<file path="config.mk">
export PLATFORM = ihp-sg13g2
export DESIGN_NAME = alu_issue_stage
export DESIGN_NICKNAME = d
export VERILOG_FILES = /design/src/rtl/alu_issue_stage.sv
export SDC_FILE = /design/constraint.sdc
export NUM_CORES = 1
export LEC_CHECK = 0
export BUFFER_PORTS_ARGS = -buffer_cell sg13g2_buf_2
export CAP_MARGIN = 30
export CORE_MARGIN = 20
export CORE_UTILIZATION = 30
export DETAILED_ROUTE_END_ITERATION = 12
export HOLD_SLACK_MARGIN = 0.05
export PLACE_DENSITY_LB_ADDON = 0.12
export SYNTH_ARGS = -nofsm -noshare
export SYNTH_HDL_FRONTEND = slang
export SYNTH_SLANG_ARGS = --single-unit
</file>
<file path="constraint.sdc">
create_clock -name clk -period 1.7 [get_ports clk]
set_input_delay 0 -clock clk [delete_from_list [all_inputs] [get_ports clk]]
set_output_delay 0 -clock clk [all_outputs]
set_load 0.02 [all_outputs]
</file>
<file path="src/rtl/alu_issue_stage.sv">
// alu_issue_stage
// Operand issue and result capture stage around the 32-bit combinational ALU.
// Requests (a, b, op) are accepted through a valid/ready handshake into a
// small circular FIFO. The head entry drives the ALU directly, and the ALU
// result is captured into a one-entry output register that has its own
// valid/ready handshake. Sustains one operation per cycle under backpressure.
//
// Ports
//   clk        rising-edge clock
//   reset      asynchronous, active-high reset
//   req_valid  request present            req_ready  FIFO can accept
//   req_a/b    32-bit operands            req_op     3-bit ALU opcode
//   alu_a/b    head operands to alu32     alu_op     head opcode to alu32
//   alu_s      alu32 result               alu_c_out  alu32 carry
//   rsp_valid  result register full       rsp_ready  consumer accepts result
//   rsp_s      registered result          rsp_c_out  registered carry
//   rsp_zero   registered (rsp_s == 0)    rsp_op     opcode of the result
//   retired    16-bit count of result handshakes, wraps modulo 2^16
module alu_issue_stage #(
  parameter int DEPTH = 2
) (
  input  logic        clk,
  input  logic        reset,
  input  logic        req_valid,
  output logic        req_ready,
  input  logic [31:0] req_a,
  input  logic [31:0] req_b,
  input  logic [2:0]  req_op,
  output logic [31:0] alu_a,
  output logic [31:0] alu_b,
  output logic [2:0]  alu_op,
  input  logic [31:0] alu_s,
  input  logic        alu_c_out,
  output logic        rsp_valid,
  input  logic        rsp_ready,
  output logic [31:0] rsp_s,
  output logic        rsp_c_out,
  output logic        rsp_zero,
  output logic [2:0]  rsp_op,
  output logic [15:0] retired
);

  localparam int PTR_W = (DEPTH > 1) ? $clog2(DEPTH) : 1;
  localparam int CNT_W = $clog2(DEPTH + 1);
  localparam logic [CNT_W-1:0] FULL_CNT = CNT_W'(DEPTH);

  // Request storage (data only, no reset needed)
  logic [31:0]      r_mem_a  [DEPTH];
  logic [31:0]      r_mem_b  [DEPTH];
  logic [2:0]       r_mem_op [DEPTH];

  // FIFO control
  logic [PTR_W-1:0] r_wr_ptr;
  logic [PTR_W-1:0] r_rd_ptr;
  logic [CNT_W-1:0] r_count;

  // Result register
  logic             r_vld_p1;
  logic [31:0]      r_s_p1;
  logic             r_c_p1;
  logic             r_zero_p1;
  logic [2:0]       r_op_p1;
  logic [15:0]      r_retired;

  logic             w_empty;
  logic             w_push;
  logic             w_pop;
  logic             w_rsp_free;
  logic             w_drain;

  // ready depends only on registered state, never on a same-cycle pop
  assign req_ready  = (r_count != FULL_CNT);
  assign w_empty    = (r_count == '0);
  assign w_push     = req_valid & req_ready;
  assign w_rsp_free = ~r_vld_p1 | rsp_ready;
  // Capture and pop are the same event: the head is consumed when the result
  // register can take the ALU output.
  assign w_pop      = ~w_empty & w_rsp_free;
  assign w_drain    = r_vld_p1 & rsp_ready;

  // ---- Stage p0: FIFO write, head drives the ALU ----
  always_ff @(posedge clk) begin
    if (w_push) begin
      r_mem_a[r_wr_ptr]  <= req_a;
      r_mem_b[r_wr_ptr]  <= req_b;
      r_mem_op[r_wr_ptr] <= req_op;
    end
  end

  always_comb begin
    alu_a  = '0;
    alu_b  = '0;
    alu_op = '0;
    if (!w_empty) begin
      alu_a  = r_mem_a[r_rd_ptr];
      alu_b  = r_mem_b[r_rd_ptr];
      alu_op = r_mem_op[r_rd_ptr];
    end
  end

  always_ff @(posedge clk or posedge reset) begin
    if (reset) begin
      r_wr_ptr <= '0;
      r_rd_ptr <= '0;
      r_count  <= '0;
    end else begin
      // DEPTH is a power of two, so pointers wrap naturally
      if (w_push) r_wr_ptr <= r_wr_ptr + PTR_W'(1);
      if (w_pop)  r_rd_ptr <= r_rd_ptr + PTR_W'(1);
      case ({w_push, w_pop})
        2'b10:   r_count <= r_count + CNT_W'(1);
        2'b01:   r_count <= r_count - CNT_W'(1);
        default: r_count <= r_count;
      endcase
    end
  end

  // ---- Stage p1: result register and retire counter ----
  always_ff @(posedge clk or posedge reset) begin
    if (reset) begin
      r_vld_p1  <= 1'b0;
      r_s_p1    <= '0;
      r_c_p1    <= 1'b0;
      r_zero_p1 <= 1'b0;
      r_op_p1   <= '0;
      r_retired <= '0;
    end else begin
      if (w_pop) begin
        r_vld_p1  <= 1'b1;
        r_s_p1    <= alu_s;
        r_c_p1    <= alu_c_out;
        r_zero_p1 <= (alu_s == 32'd0);
        r_op_p1   <= alu_op;
      end else if (w_drain) begin
        r_vld_p1  <= 1'b0;
      end
      if (w_drain) r_retired <= r_retired + 16'd1;
    end
  end

  assign rsp_valid = r_vld_p1;
  assign rsp_s     = r_s_p1;
  assign rsp_c_out = r_c_p1;
  assign rsp_zero  = r_zero_p1;
  assign rsp_op    = r_op_p1;
  assign retired   = r_retired;

endmodule
</file>
After elaboration in Yosys (flattened, before gate mapping)

Memory sizes are Yosys's and may differ from the RTL's.
Cells that the tools add are included.

Add/subtract/negate cells: 5
Multiplexer cells: 8
Bitwise gates (word level): 6
Equal/unequal tests: 3
Reductions and logical operators: 4

Operators with widths:

| cell                  | count |
|---|---|
| $mux 32               | 2 |
| $logic_not 32->1      | 1 |
| $add 16x1->16 const B | 1 |
| $mux 1                | 4 |
| $pmux 2 s2            | 1 |
| $reduce_bool 2->1     | 2 |
| $and 1x1->1           | 3 |
| $mux 3                | 1 |
| $add 1x1->1 const B   | 2 |
| $add 2x1->2 const B   | 1 |
| $eq 2x1->1 const B    | 1 |
| $eq 2x2->1 const B    | 1 |
| $logic_not 2->1       | 1 |
| $ne 2x2->1 const B    | 1 |
| $not 1->1             | 2 |
| $sub 2x1->2 const B   | 1 |
| $or 1x1->1            | 1 |

Output and inout bits: 122
Memories kept: 3
Memory bits (writable): 134
Input bits: 104
Flip-flop bits (word level): 58
Word-level logic and storage cells: 38

Memory list:

| memory   | depth | width | read ports | clocked after Yosys merged registers in | write ports | line | text |
|---|---|---|---|---|---|---|---|
| r_mem_a  | 2     | 32    | 1          | 0                                       | 1           | 48   | `logic [31:0] r_mem_a [DEPTH];` |
| r_mem_b  | 2     | 32    | 1          | 0                                       | 1           | 49   | `logic [31:0] r_mem_b [DEPTH];` |
| r_mem_op | 2     | 3     | 1          | 0                                       | 1           | 50   | `logic [2:0] r_mem_op [DEPTH];` |

Logic depth before layout (Yosys ltp)

Gate-level depths: netlist (run 1).

Depth after elaboration: 5
Gate-level depth with buffers: 7
Depth with buffers taken out: 4

Worst setup path before layout (run 1)

No wires, ideal clock.

Path type: register to register
Start point: register r_vld_p1, in the netlist rsp_valid
End point: register r_retired[12], in the netlist retired[12]
Period minus slack after synthesis: 1099 ps
Path slack: 601 ps
Setup time: 125 ps
Required time: 1575 ps
Arrival: 974 ps
Buffers on the path: 2
Stages on the path, launching flop included: 7
Path through: dfrbpq_1 and4_1 buf_8 and3_1 buf_8 nand4_1 xnor2_1

Word-level cells in the longest chain between the ends: 1

RTL lines:

| item                   | line | text |
|---|---|---|
| start, declared        | 58   | `logic r_vld_p1;` |
| start signal, assigned | 121  | `r_vld_p1 <= 1'b0;` |
| start signal, assigned | 129  | `r_vld_p1 <= 1'b1;` |
| start signal, assigned | 135  | `r_vld_p1 <= 1'b0;` |
| $and 1x1->1            | 79   | `assign w_drain = r_vld_p1 & rsp_ready;` |
| end signal, assigned   | 137  | `if (w_drain) r_retired <= r_retired + 16'd1;` |
| end, declared          | 63   | `logic [15:0] r_retired;` |

Every way passes these cells.
A chain may end at the register's enable or synchronous reset.

Worst setup path in the final report (run 1)

Start point: register r_count[0]
End point: output port alu_b[1]

Word-level cells in the longest chain between the ends: 2

RTL lines:

| item                   | line | text |
|---|---|---|
| start, declared        | 55   | `logic [CNT_W-1:0] r_count;` |
| start signal, assigned | 111  | `2'b10: r_count <= r_count + CNT_W'(1);` |
| start signal, assigned | 112  | `2'b01: r_count <= r_count - CNT_W'(1);` |
| start signal, assigned | 113  | `default: r_count <= r_count;` |
| $logic_not 2->1        | 73   | `assign w_empty = (r_count == '0);` |
| $mux 32                | 94   | `if (!w_empty) begin` |
| end, declared          | 30   | `output logic [31:0] alu_b,` |

Every way passes these cells.

==> results of run 1 <==
[layer usage]
layer,global-route usage,share of wire,wire length (um),up-vias
Metal5,0,0,0,-
Metal4,0.00107,0.0081,271,0
Metal3,0.101,0.45,15200,22
Metal2,0.147,0.54,18000,2739
Metal1,-,-,-,3436
[power by group]
group          internal, mW  switching [mW]
sequential             9.05           0.730
combinational          3.29            3.18
clock                  2.79            1.41
total                  15.1            5.32
[cell usage in the layout, fill, tap and decap left out, drive strengths merged, types with 2 or more instances in the layout]
master,netlist,routed
buf,45,350
nand4,5,5
dlygate4sd3,0,103
xor2,3,3
nand2,72,72
dfrbpq,192,192
o21ai,2,2
nand2b,67,67
nor4,8,8
xnor2,15,15
nor2,5,5
nand3,7,7
inv,3,3
nor2b,5,5
a21oi,69,69
and4,3,3
nor3,4,4
and3,2,2
tiehi,1,134
mux2,169,169
a21o,3,3
[state kept, by name, indices dropped and copies added, names as in the netlist]
name / cells
r_mem_a: 64
r_mem_b: 64
rsp_s: 32
retired: 16
r_mem_op: 6
rsp_op: 3
r_count: 2
r_rd_ptr: 1
r_wr_ptr: 1
rsp_c_out: 1
rsp_valid: 1
rsp_zero: 1
[synth_stat cells (5+ instances only)]
| cell type | number |
|---|---|
| nand2b_1 | 66 |
| nand4_1 | 5 |
| buf_8 | 12 |
| buf_1 | 16 |
| nor2b_1 | 5 |
| nor4_1 | 8 |
| xnor2_1 | 15 |
| buf_2 | 12 |
| a21oi_1 | 69 |
| dfrbpq_1 | 192 |
| mux2_1 | 169 |
| nand2_1 | 71 |
| nand3_1 | 7 |
[tightest hold or removal path, delay by kind of cell]
family / cells / cell delay (ns)
buffers and inverters: 2 / 0.42
muxes: 1 / 0.08
[final timing paths]
kind | depth (start not counted) | end | slack (ns)
worst max register to register | 6 | r_mem_a[0][22] | 0.41
min in group asynchronous | 3 | retired[9] | 0.36
worst min-delay path | 3 | rsp_c_out | 0.19
worst min register to register | 1 | retired[15] | 0.28
worst max-delay path | 6 | alu_b[1] | 0.22
max in group asynchronous | 5 | rsp_s[8] | 0.81
[per-stage QoR]
| stage | area [um^2] | hold slack (ns) | utilization |
|---|---|---|---|
| after floorplan | 16600 | 0.110 | - |
| after global placement | 18600 | 0.190 | 0.366 |
| after detailed placement | 18600 | 0.190 | 0.366 |
| after CTS | 21800 | 0.146 | 0.429 |
| after global routing | 21800 | 0.146 | 0.429 |
| final | 21800 | 0.186 | 0.429 |
[layout make-up]
class | instances | area, um^2 | share of cell area
Sequential cell | 192 | 9410 | 0.432
Inverter | 3 | 16.3 | 0.000749
Tie cell | 134 | 973 | 0.0446
Multi-Input combinational cell | 440 | 5560 | 0.255
Timing Repair Buffer | 404 | 4330 | 0.199
Clock buffer | 49 | 1500 | 0.0690
[what timing repair did]
action | 4_1_cts | 5_1_grt
endpoints found under the hold margin | 185 | 0
setup endpoints to repair | 2 | 30
pin swaps | 0 | 0
cloned | 0 | 0
setup buffers | 0 | 0
hold buffers | 103 | 0
gates resized for setup | 1 | 3
[logic make-up after synthesis]
group / synth area share
XOR/XNOR: 0.0168
multiplexers: 0.197
other: 0.000465
flip-flops: 0.603
AO/OA/AOI/OAI: 0.0437
AND/OR/NAND/NOR: 0.0990
buffers and inverters: 0.0403
==> reports/results.txt, run 1 <==
crit path max-delay cell type: dfrbpq_1
final setup TNS: 0 ns
vias in the first global route: 7073
FILL cells: 2999
Slowest Stage Delay on Critical Path: 0.22 ns
final worst clock skew: 0.00598 ns
DRC: 0
status: finished, violations left
flops & latches, synth: 192
Place WS: 0.379 ns
final std cells w/o fill: 1222
Starting Density: 0.307
Vias: 6197
CP required: 1.70 ns
final worst slack: 0.224 ns
Area Growth Syn to Fin: 39.7%
Synth area leaders: dfrbpq_1 60%, mux2_1 20%, a21oi_1 4.0%
maximum buffer depth of the clock tree: 3
failing checks: fanout limit
WP buf/inv: 4
1st-pass router iterations: 4
Hold Crit Class: in -> reg
Max-Cap Viols: 0
die area: 71800 um^2
ANT cells: 0
Tmin final: 1.48 ns
CP Cell Sequence: nor2_2 > buf_2 > buf_1 > buf_1 > a21oi_1 > buf_2
Horiz. Die Dim: 268 um
count of different cell masters after synthesis: 28
Synth Instances: 681
total CTS buffers: 49
WL/cell: 27.4 um
H-tree Lvls: 5
pwr/cell area: 939 nW/um^2
syn_area_per_cell: 22.9 um^2
fmax: 0.677 GHz
Post-Place Cells: 1070
Post-Route WL: 33400 um
HPWL after detailed placement: 25600 um
global-route wire length before repair: 50500 um
Arrival @ worst endpoint: 1.48 ns
Worst Hold Launch: alu_c_out
Max VDD drop: 27000 uV
worst rel slew slack: 0.899
Crit. End Element: primary output
clock edge transition at the registers on the reported setup and hold paths: 0.03 ns
worst setup path start: r_count[0]
startpoint types: flip-flop
cell taking the most area after synthesis: dfrbpq_1
Top delay family on crit path: buffers and inverters
GP Congestion: 0.536
max-fanout violation count: 1
Skew-Pair Late Insertion Delay: 0.37 ns
leakage: 1980 nW
CTS tree: built
final hold vios: 0
Main synth FF type: dfrbpq_1
initial antenna violation count: 0
mapped cell area: 15600 um^2
Cell Rows: 59
maximum fanout along the worst path: 8
max-slew violations: 0
Antenna Violating Nets Remaining: 0
port bufs: 225
share of cells above drive strength 1: 0.238
Ys Warns: 1
total power after layout: 20.5 mW
clock root cell: buf_8
setup violators final: 0
final net count: 1328
critical path class: reg -> out
post-route clock period utilization: 0.868
Worst R2R Start: r_count[0]
post-synth top area share: 0.603
Worst Tran Pin Value: 0.252 ns
core area: 50700 um^2
Boundary Pins: 226
Vias per Instance: 5.07
Chip Height: 268 um
largest net degree at the start of global routing: 17
RSZ-0062 raised after global routing: false
TAP cells: 0
gr usage total: 0.0611
Starting DRT DRC Count: 173
sequential area share after synthesis: 0.603
gr ovfl total: 0
clk sinks: 192
(Power assumes the default switching activity.)
==> run 2: changes to the inputs <==
--- a/config.mk
+++ b/config.mk
@@ -8,7 +8,7 @@
 export BUFFER_PORTS_ARGS = -buffer_cell sg13g2_buf_2
 export CAP_MARGIN = 30
 export CORE_MARGIN = 20
-export CORE_UTILIZATION = 30
+export CORE_UTILIZATION = 54
 export DETAILED_ROUTE_END_ITERATION = 12
 export HOLD_SLACK_MARGIN = 0.05
 export PLACE_DENSITY_LB_ADDON = 0.12
==> run 2 against run 1 <==
Net effect: the run still ends with fanout limit unresolved; non-clock buffer count grew 1; utilization grew 34 points; combinational power is essentially flat; critical path depth is the same; die area shrank 39%; largest cell class unchanged.
==> reports/results.txt, run 2 (synthesis gave the netlist of run 1 again) <==
failing checks: fanout limit
status: finished, violations left
final net count: 1329 (+0.075%)
Arrival @ worst endpoint: 1.51 ns (+0.03 ns)
combinational cell fraction of total power: 0.317 (about the same)
WL/cell: 26.9 um (-1.6%)
Horiz. Die Dim: 210 um (-22%)
RSZ-0062 raised after global routing: false
final worst clock skew: 0.00955 ns (+0.00357 ns)
Skew-Pair Late Insertion Delay: 0.37 ns (about the same)
placed cell areas: 18600 um^2 (-0.14%)
setup violators final: 0 (unchanged)
Crit. End Element: primary output
largest net degree at the start of global routing: 17 (unchanged)
postcts setup bufs: 0 (unchanged)
worst rel slew slack: 0.899 (about the same)
switching power: 5.36 mW (+0.86%)
HPWL after detailed placement: 23700 um (-7.5%)
GP Congestion: 0.617 (+15%)
switching share of total power: 0.262 (+0.00226)
total CTS buffers: 49 (unchanged)
fmax: 0.661 GHz (-2.4%)
leakage: 596 nW (-70%)
max-fanout violation count: 1 (unchanged)
Post-Route WL: 32900 um (-1.5%)
CP Cell Sequence: buf_1 > buf_1 > buf_1 > nand2b_1 > a21oi_1 > buf_2
share of cells above drive strength 1: 0.230 (-0.00837)
core area: 28200 um^2 (-44%)
worst setup path start: r_rd_ptr
Vias: 6501 (+4.9%)
Max-Cap Viols: 0 (unchanged)
pwr/cell area: 940 nW/um^2 (+0.13%)
global-route wire length before repair: 50100 um (-0.64%)
Boundary Pins: 226 (unchanged)
CTS tree: built
ANT cells: 0 (unchanged)
max-slew violations: 0 (unchanged)
maximum buffer depth of the clock tree: 3 (unchanged)
Top delay family on crit path: buffers and inverters
commonest non-fill, non-tap cells in the layout: 227 x buf_2, 192 x dfrbpq_1, 169 x mux2_1
vias in the first global route: 7013 (-0.85%)
Chip Height: 210 um (-22%)
DRC: 0 (unchanged)
Hold Crit Class: in -> reg
Slowest Stage Delay on Critical Path: 0.26 ns (+0.04 ns)
gr usage total: 0.0991 (+0.0380)
Worst R2R Start: r_count[0]
clk sinks: 192 (unchanged)
sequential power share: 0.481 (+0.003)
crit path max-delay cell type: dfrbpq_1
P_int: 15.1 mW (-0.30%)
Cell Rows: 44 (-25%)
Antenna Violating Nets Remaining: 0 (unchanged)
critical path class: reg -> out
CP dominant cell by count: buf_1
Vias per Instance: 5.32 (+4.8%)
H-tree Lvls: 5 (unchanged)
Area Growth Syn to Fin: 39.5%
maximum fanout along the worst path: 8 (unchanged)
1st-pass router iterations: 4 (unchanged)
TAP cells: 0 (unchanged)
port bufs: 225 (unchanged)
initial antenna violation count: 0 (unchanged)
Design Area, Final: 21800 um^2 (-0.14%)
Tmin final: 1.51 ns (+0.0358 ns)
Worst Tran Pin Value: 0.254 ns (+0.00182 ns)
FILL cells: 1109 (-63%)
final hold vios: 0 (unchanged)
Worst Hold Launch: alu_s[0]
Clock Power Share: 0.203 (-0.003)
final setup TNS: 0 ns (unchanged)
CP required: 1.70 ns (about the same)
die area: 44100 um^2 (-39%)
clock root cell: buf_8
Starting Density: 0.553 (+0.246)
Starting DRT DRC Count: 284 (+64%)
clock edge transition at the registers on the reported setup and hold paths: 0.03 ns (about the same)
Max VDD drop: 8010 uV (-70%)
startpoint types: flip-flop
post-route clock period utilization: 0.889 (+0.0211)
gr ovfl total: 0 (unchanged)
most common cell after layout, fill and taps aside: buf_2
WP buf/inv: 4 (unchanged)
run 2: per-layer routing:
metal / up-vias / wire length, um / track usage
Metal4: 0 / 689 / 0.00240
Metal3: 79 / 13800 / 0.149
Metal2: 2973 / 18400 / 0.258
Metal5: - / 0 / 0
Metal1: 3449 / - / -
run 2: worst min-delay path: cells and delay by family:
kind	cells	cell delay, ns
buffers and inverters	2	0.42
multiplexers	1	0.08
run 2: path summary, 6_finish.rpt:
check / depth (start not counted) / end / slack [ns]
min in group asynchronous: 3 / retired[15] / 0.38
max: 6 / alu_a[10] / 0.19
max in group asynchronous: 5 / rsp_s[27] / 0.83
max reg2reg: 6 / r_mem_a[0][5] / 0.37
min reg2reg: 1 / retired[15] / 0.29
min: 3 / rsp_s[0] / 0.19
run 2: final cells by class:
type	count	area (um^2)	area share
Timing Repair Buffer	405	4300	0.198
Sequential cell	192	9410	0.432
Tie cell	134	973	0.0447
Clock buffer	49	1500	0.0691
Inverter	3	16.3	0.000750
Multi-Input combinational cell	440	5560	0.255
run 2: stage by stage:
stage / setup slack [ns] / instances / power, mW / util / hold WS (ns)
floorplan: 0.475 / 814 / 14.1 / - / 0.110
global placement: 0.395 / 1071 / 16.0 / 0.659 / 0.192
detailed placement: 0.363 / 1071 / 16.2 / 0.659 / 0.194
CTS: 0.0170 / 1223 / 20.5 / 0.772 / 0.164
global route: 0.00309 / 1223 / 21.4 / 0.772 / 0.168
finish: 0.188 / 1223 / 20.4 / 0.772 / 0.194
run 2: what timing repair did:
item                                    CTS  global route
hold buffers                            103             0
hold endpoints to repair                187             0
gates resized for setup                   0             1
endpoints found under the setup margin    0            15
run 2: power groups by stage:
| stage | Combinational [mW] | Clock [mW] | Sequential, mW |
|---|---|---|---|
| 6_report | 6.47 | 4.15 | 9.83 |
| 4_1_cts | 6.48 | 4.17 | 9.83 |
| 3_5_place_dp | 6.28 | 0 | 9.88 |
| 3_3_place_gp | 6.20 | 0 | 9.84 |
| 2_1_floorplan | 4.15 | 0 | 9.90 |
| 5_1_grt | 7.02 | 4.37 | 10.0 |
==> run 3: changes to the inputs <==
--- a/config.mk
+++ b/config.mk
@@ -8,7 +8,7 @@
 export BUFFER_PORTS_ARGS = -buffer_cell sg13g2_buf_2
 export CAP_MARGIN = 30
 export CORE_MARGIN = 20
-export CORE_UTILIZATION = 54
+export CORE_UTILIZATION = 42
 export DETAILED_ROUTE_END_ITERATION = 12
 export HOLD_SLACK_MARGIN = 0.05
 export PLACE_DENSITY_LB_ADDON = 0.12
==> run 3 against run 2 <==
Net effect: the flow still finishes with violations (fanout limit); die area is 23% higher; largest cell class unchanged; power is 0.35% lower; cell area hardly changed; final cell count stayed put; flip-flop and latch count stayed put.
==> reports/results.txt, run 3 (synthesis gave the netlist of run 1 again) <==
status: finished, violations left
failing checks: fanout limit
pwr/cell area: 937 nW/um^2 (-0.34%)
Starting DRT DRC Count: 213 (-25%)
die area: 54100 um^2 (+23%)
crit path max-delay cell type: dfrbpq_1
DRC: 0 (unchanged)
Worst R2R Path Depth: 6 (unchanged)
CP Cell Sequence: nor2_2 > buf_2 > buf_2 > buf_1 > a21oi_1 > buf_2
Horiz. Die Dim: 233 um (+11%)
R2R Setup Slk: 0.37 ns (about the same)
ANT cells: 0 (unchanged)
worst setup path start: r_count[0]
Skew-Pair Late Insertion Delay: 0.37 ns (about the same)
worst rel slew slack: 0.901 (+0.00212)
maximum buffer depth of the clock tree: 3 (unchanged)
Cell Rows: 50 (+14%)
fmax: 0.680 GHz (+2.7%)
WL/cell: 26.4 um (-2.1%)
port bufs: 225 (unchanged)
initial antenna violation count: 0 (unchanged)
final net count: 1329 (unchanged)
GP Congestion: 0.573 (-7.1%)
HPWL after detailed placement: 24400 um (+3.0%)
clock root cell: buf_8
clock edge transition at the registers on the reported setup and hold paths: 0.03 ns (about the same)
Vias: 6312 (-2.9%)
final worst slack: 0.228 ns (+0.0402 ns)
Crit. End Element: primary output
RSZ-0062 raised after global routing: false
global-route wire length before repair: 48700 um (-2.8%)
Post-Route WL: 32300 um (-2.1%)
worst r2r dst: r_mem_a[0][4]
Worst Tran Pin Value: 0.249 ns (-0.00531 ns)
Worst Hold Launch: req_b[25]
gr ovfl total: 0 (unchanged)
Chip Height: 233 um (+11%)
gr usage total: 0.0775 (-0.0216)
startpoint types: flip-flop
CTS tree: built
most common cell after layout, fill and taps aside: buf_2
final setup TNS: 0 ns (unchanged)
Antenna Violating Nets Remaining: 0 (unchanged)
Worst Hold End: r_mem_b[0][25]
Slowest Stage Delay on Critical Path: 0.22 ns (-0.04 ns)
worst hold slack: 0.192 ns (-0.00180 ns)
Hold Crit Class: in -> reg
Boundary Pins: 226 (unchanged)
clk sinks: 192 (unchanged)
H-tree Lvls: 5 (unchanged)
max-slew violations: 0 (unchanged)
Area Growth Syn to Fin: 39.5% (about the same)
vias in the first global route: 6987 (-0.37%)
Tmin final: 1.47 ns (-0.0402 ns)
maximum fanout along the worst path: 8 (unchanged)
final worst clock skew: 0.00706 ns (-0.00249 ns)
TAP cells: 0 (unchanged)
hold path depth: 3 (unchanged)
Max VDD drop: 11500 uV (+44%)
total CTS buffers: 49 (unchanged)
1st-pass router iterations: 4 (unchanged)
Starting Density: 0.429 (-0.125)
CP required: 1.70 ns (about the same)
largest net degree at the start of global routing: 17 (unchanged)
setup violators final: 0 (unchanged)
share of cells above drive strength 1: 0.235 (+0.00491)
commonest non-fill, non-tap cells in the layout: 234 x buf_2, 192 x dfrbpq_1, 169 x mux2_1
postcts setup bufs: 0 (unchanged)
Worst R2R Start: r_count[0]
Arrival @ worst endpoint: 1.47 ns (-0.04 ns)
core area: 36400 um^2 (+29%)
leakage: 1090 nW (+82%)
final hold vios: 0 (unchanged)
Max-Cap Viols: 0 (unchanged)
post-route clock period utilization: 0.866 (-0.0237)
CP dominant cell by count: buf_2
Place WS: 0.352 ns (-0.0112 ns)
Vias per Instance: 5.16 (-2.9%)
critical path class: reg -> out
max-fanout violation count: 1 (unchanged)
## run 3: cell types whose count changed in the layout (fill, tap and decap cells not counted)
cell,previous run,this run
buf_1,74,68
buf_2,227,234
buf_8,34,33
## run 3: worst max-delay path by stage
stage          slack, ns  depth (start not counted)             to
3_5_place_dp        0.35                          6  r_mem_b[0][2]
3_3_place_gp        0.38                          6  r_mem_a[0][4]
4_1_cts             0.03                          6      alu_a[14]
6_report            0.23                          6      alu_a[26]
2_1_floorplan       0.48                          1     r_count[0]
5_1_grt             0.04                          6      alu_a[23]
## run 3: where the power goes
part	internal [mW]	switching (mW)
clock	2.79	1.36
combinational	3.25	3.18
sequential	9.05	0.747
## run 3: what timing repair did
item,CTS,global route
hold buffers,103,0
endpoints found under the setup margin,0,19
gates resized for setup,0,1
endpoints found under the hold margin,182,0
## run 3: routing by layer
metal,GRT usage,vias up,routed length (um)
Metal4,0.000805,0,553
Metal5,0,-,0
Metal1,-,3447,-
Metal3,0.130,63,14700
Metal2,0.185,2802,17000
## run 3: cell type report
| cell class | instances | area (um^2) |
|---|---|---|
| multi-input cells | 440 | 5560 |
| tie cells | 134 | 973 |
| clock buffers | 49 | 1500 |
| repair buffers | 405 | 4300 |
| inverters | 3 | 16.3 |
| flip-flops and latches | 192 | 9410 |
| fillers | 1865 | 14600 |
## run 3: critical path: cells and delay by family, from the launching register on
family / cells / cell delay, ns
AOI/OAI and AO/OA: 1 / 0.08
DFF: 1 / 0.22
buffers and inverters: 4 / 0.60
and+or+nand+nor: 1 / 0.21
## run 3: through the flow
stage	instance area [um^2]	utilization	instances	power [mW]
after floorplan	16600	-	814	14.1
after global placement	18600	0.510	1071	16.2
after detailed placement	18600	0.510	1071	16.2
after CTS	21800	0.598	1223	20.6
after global routing	21800	0.598	1223	21.4
final	21800	0.598	1223	20.4
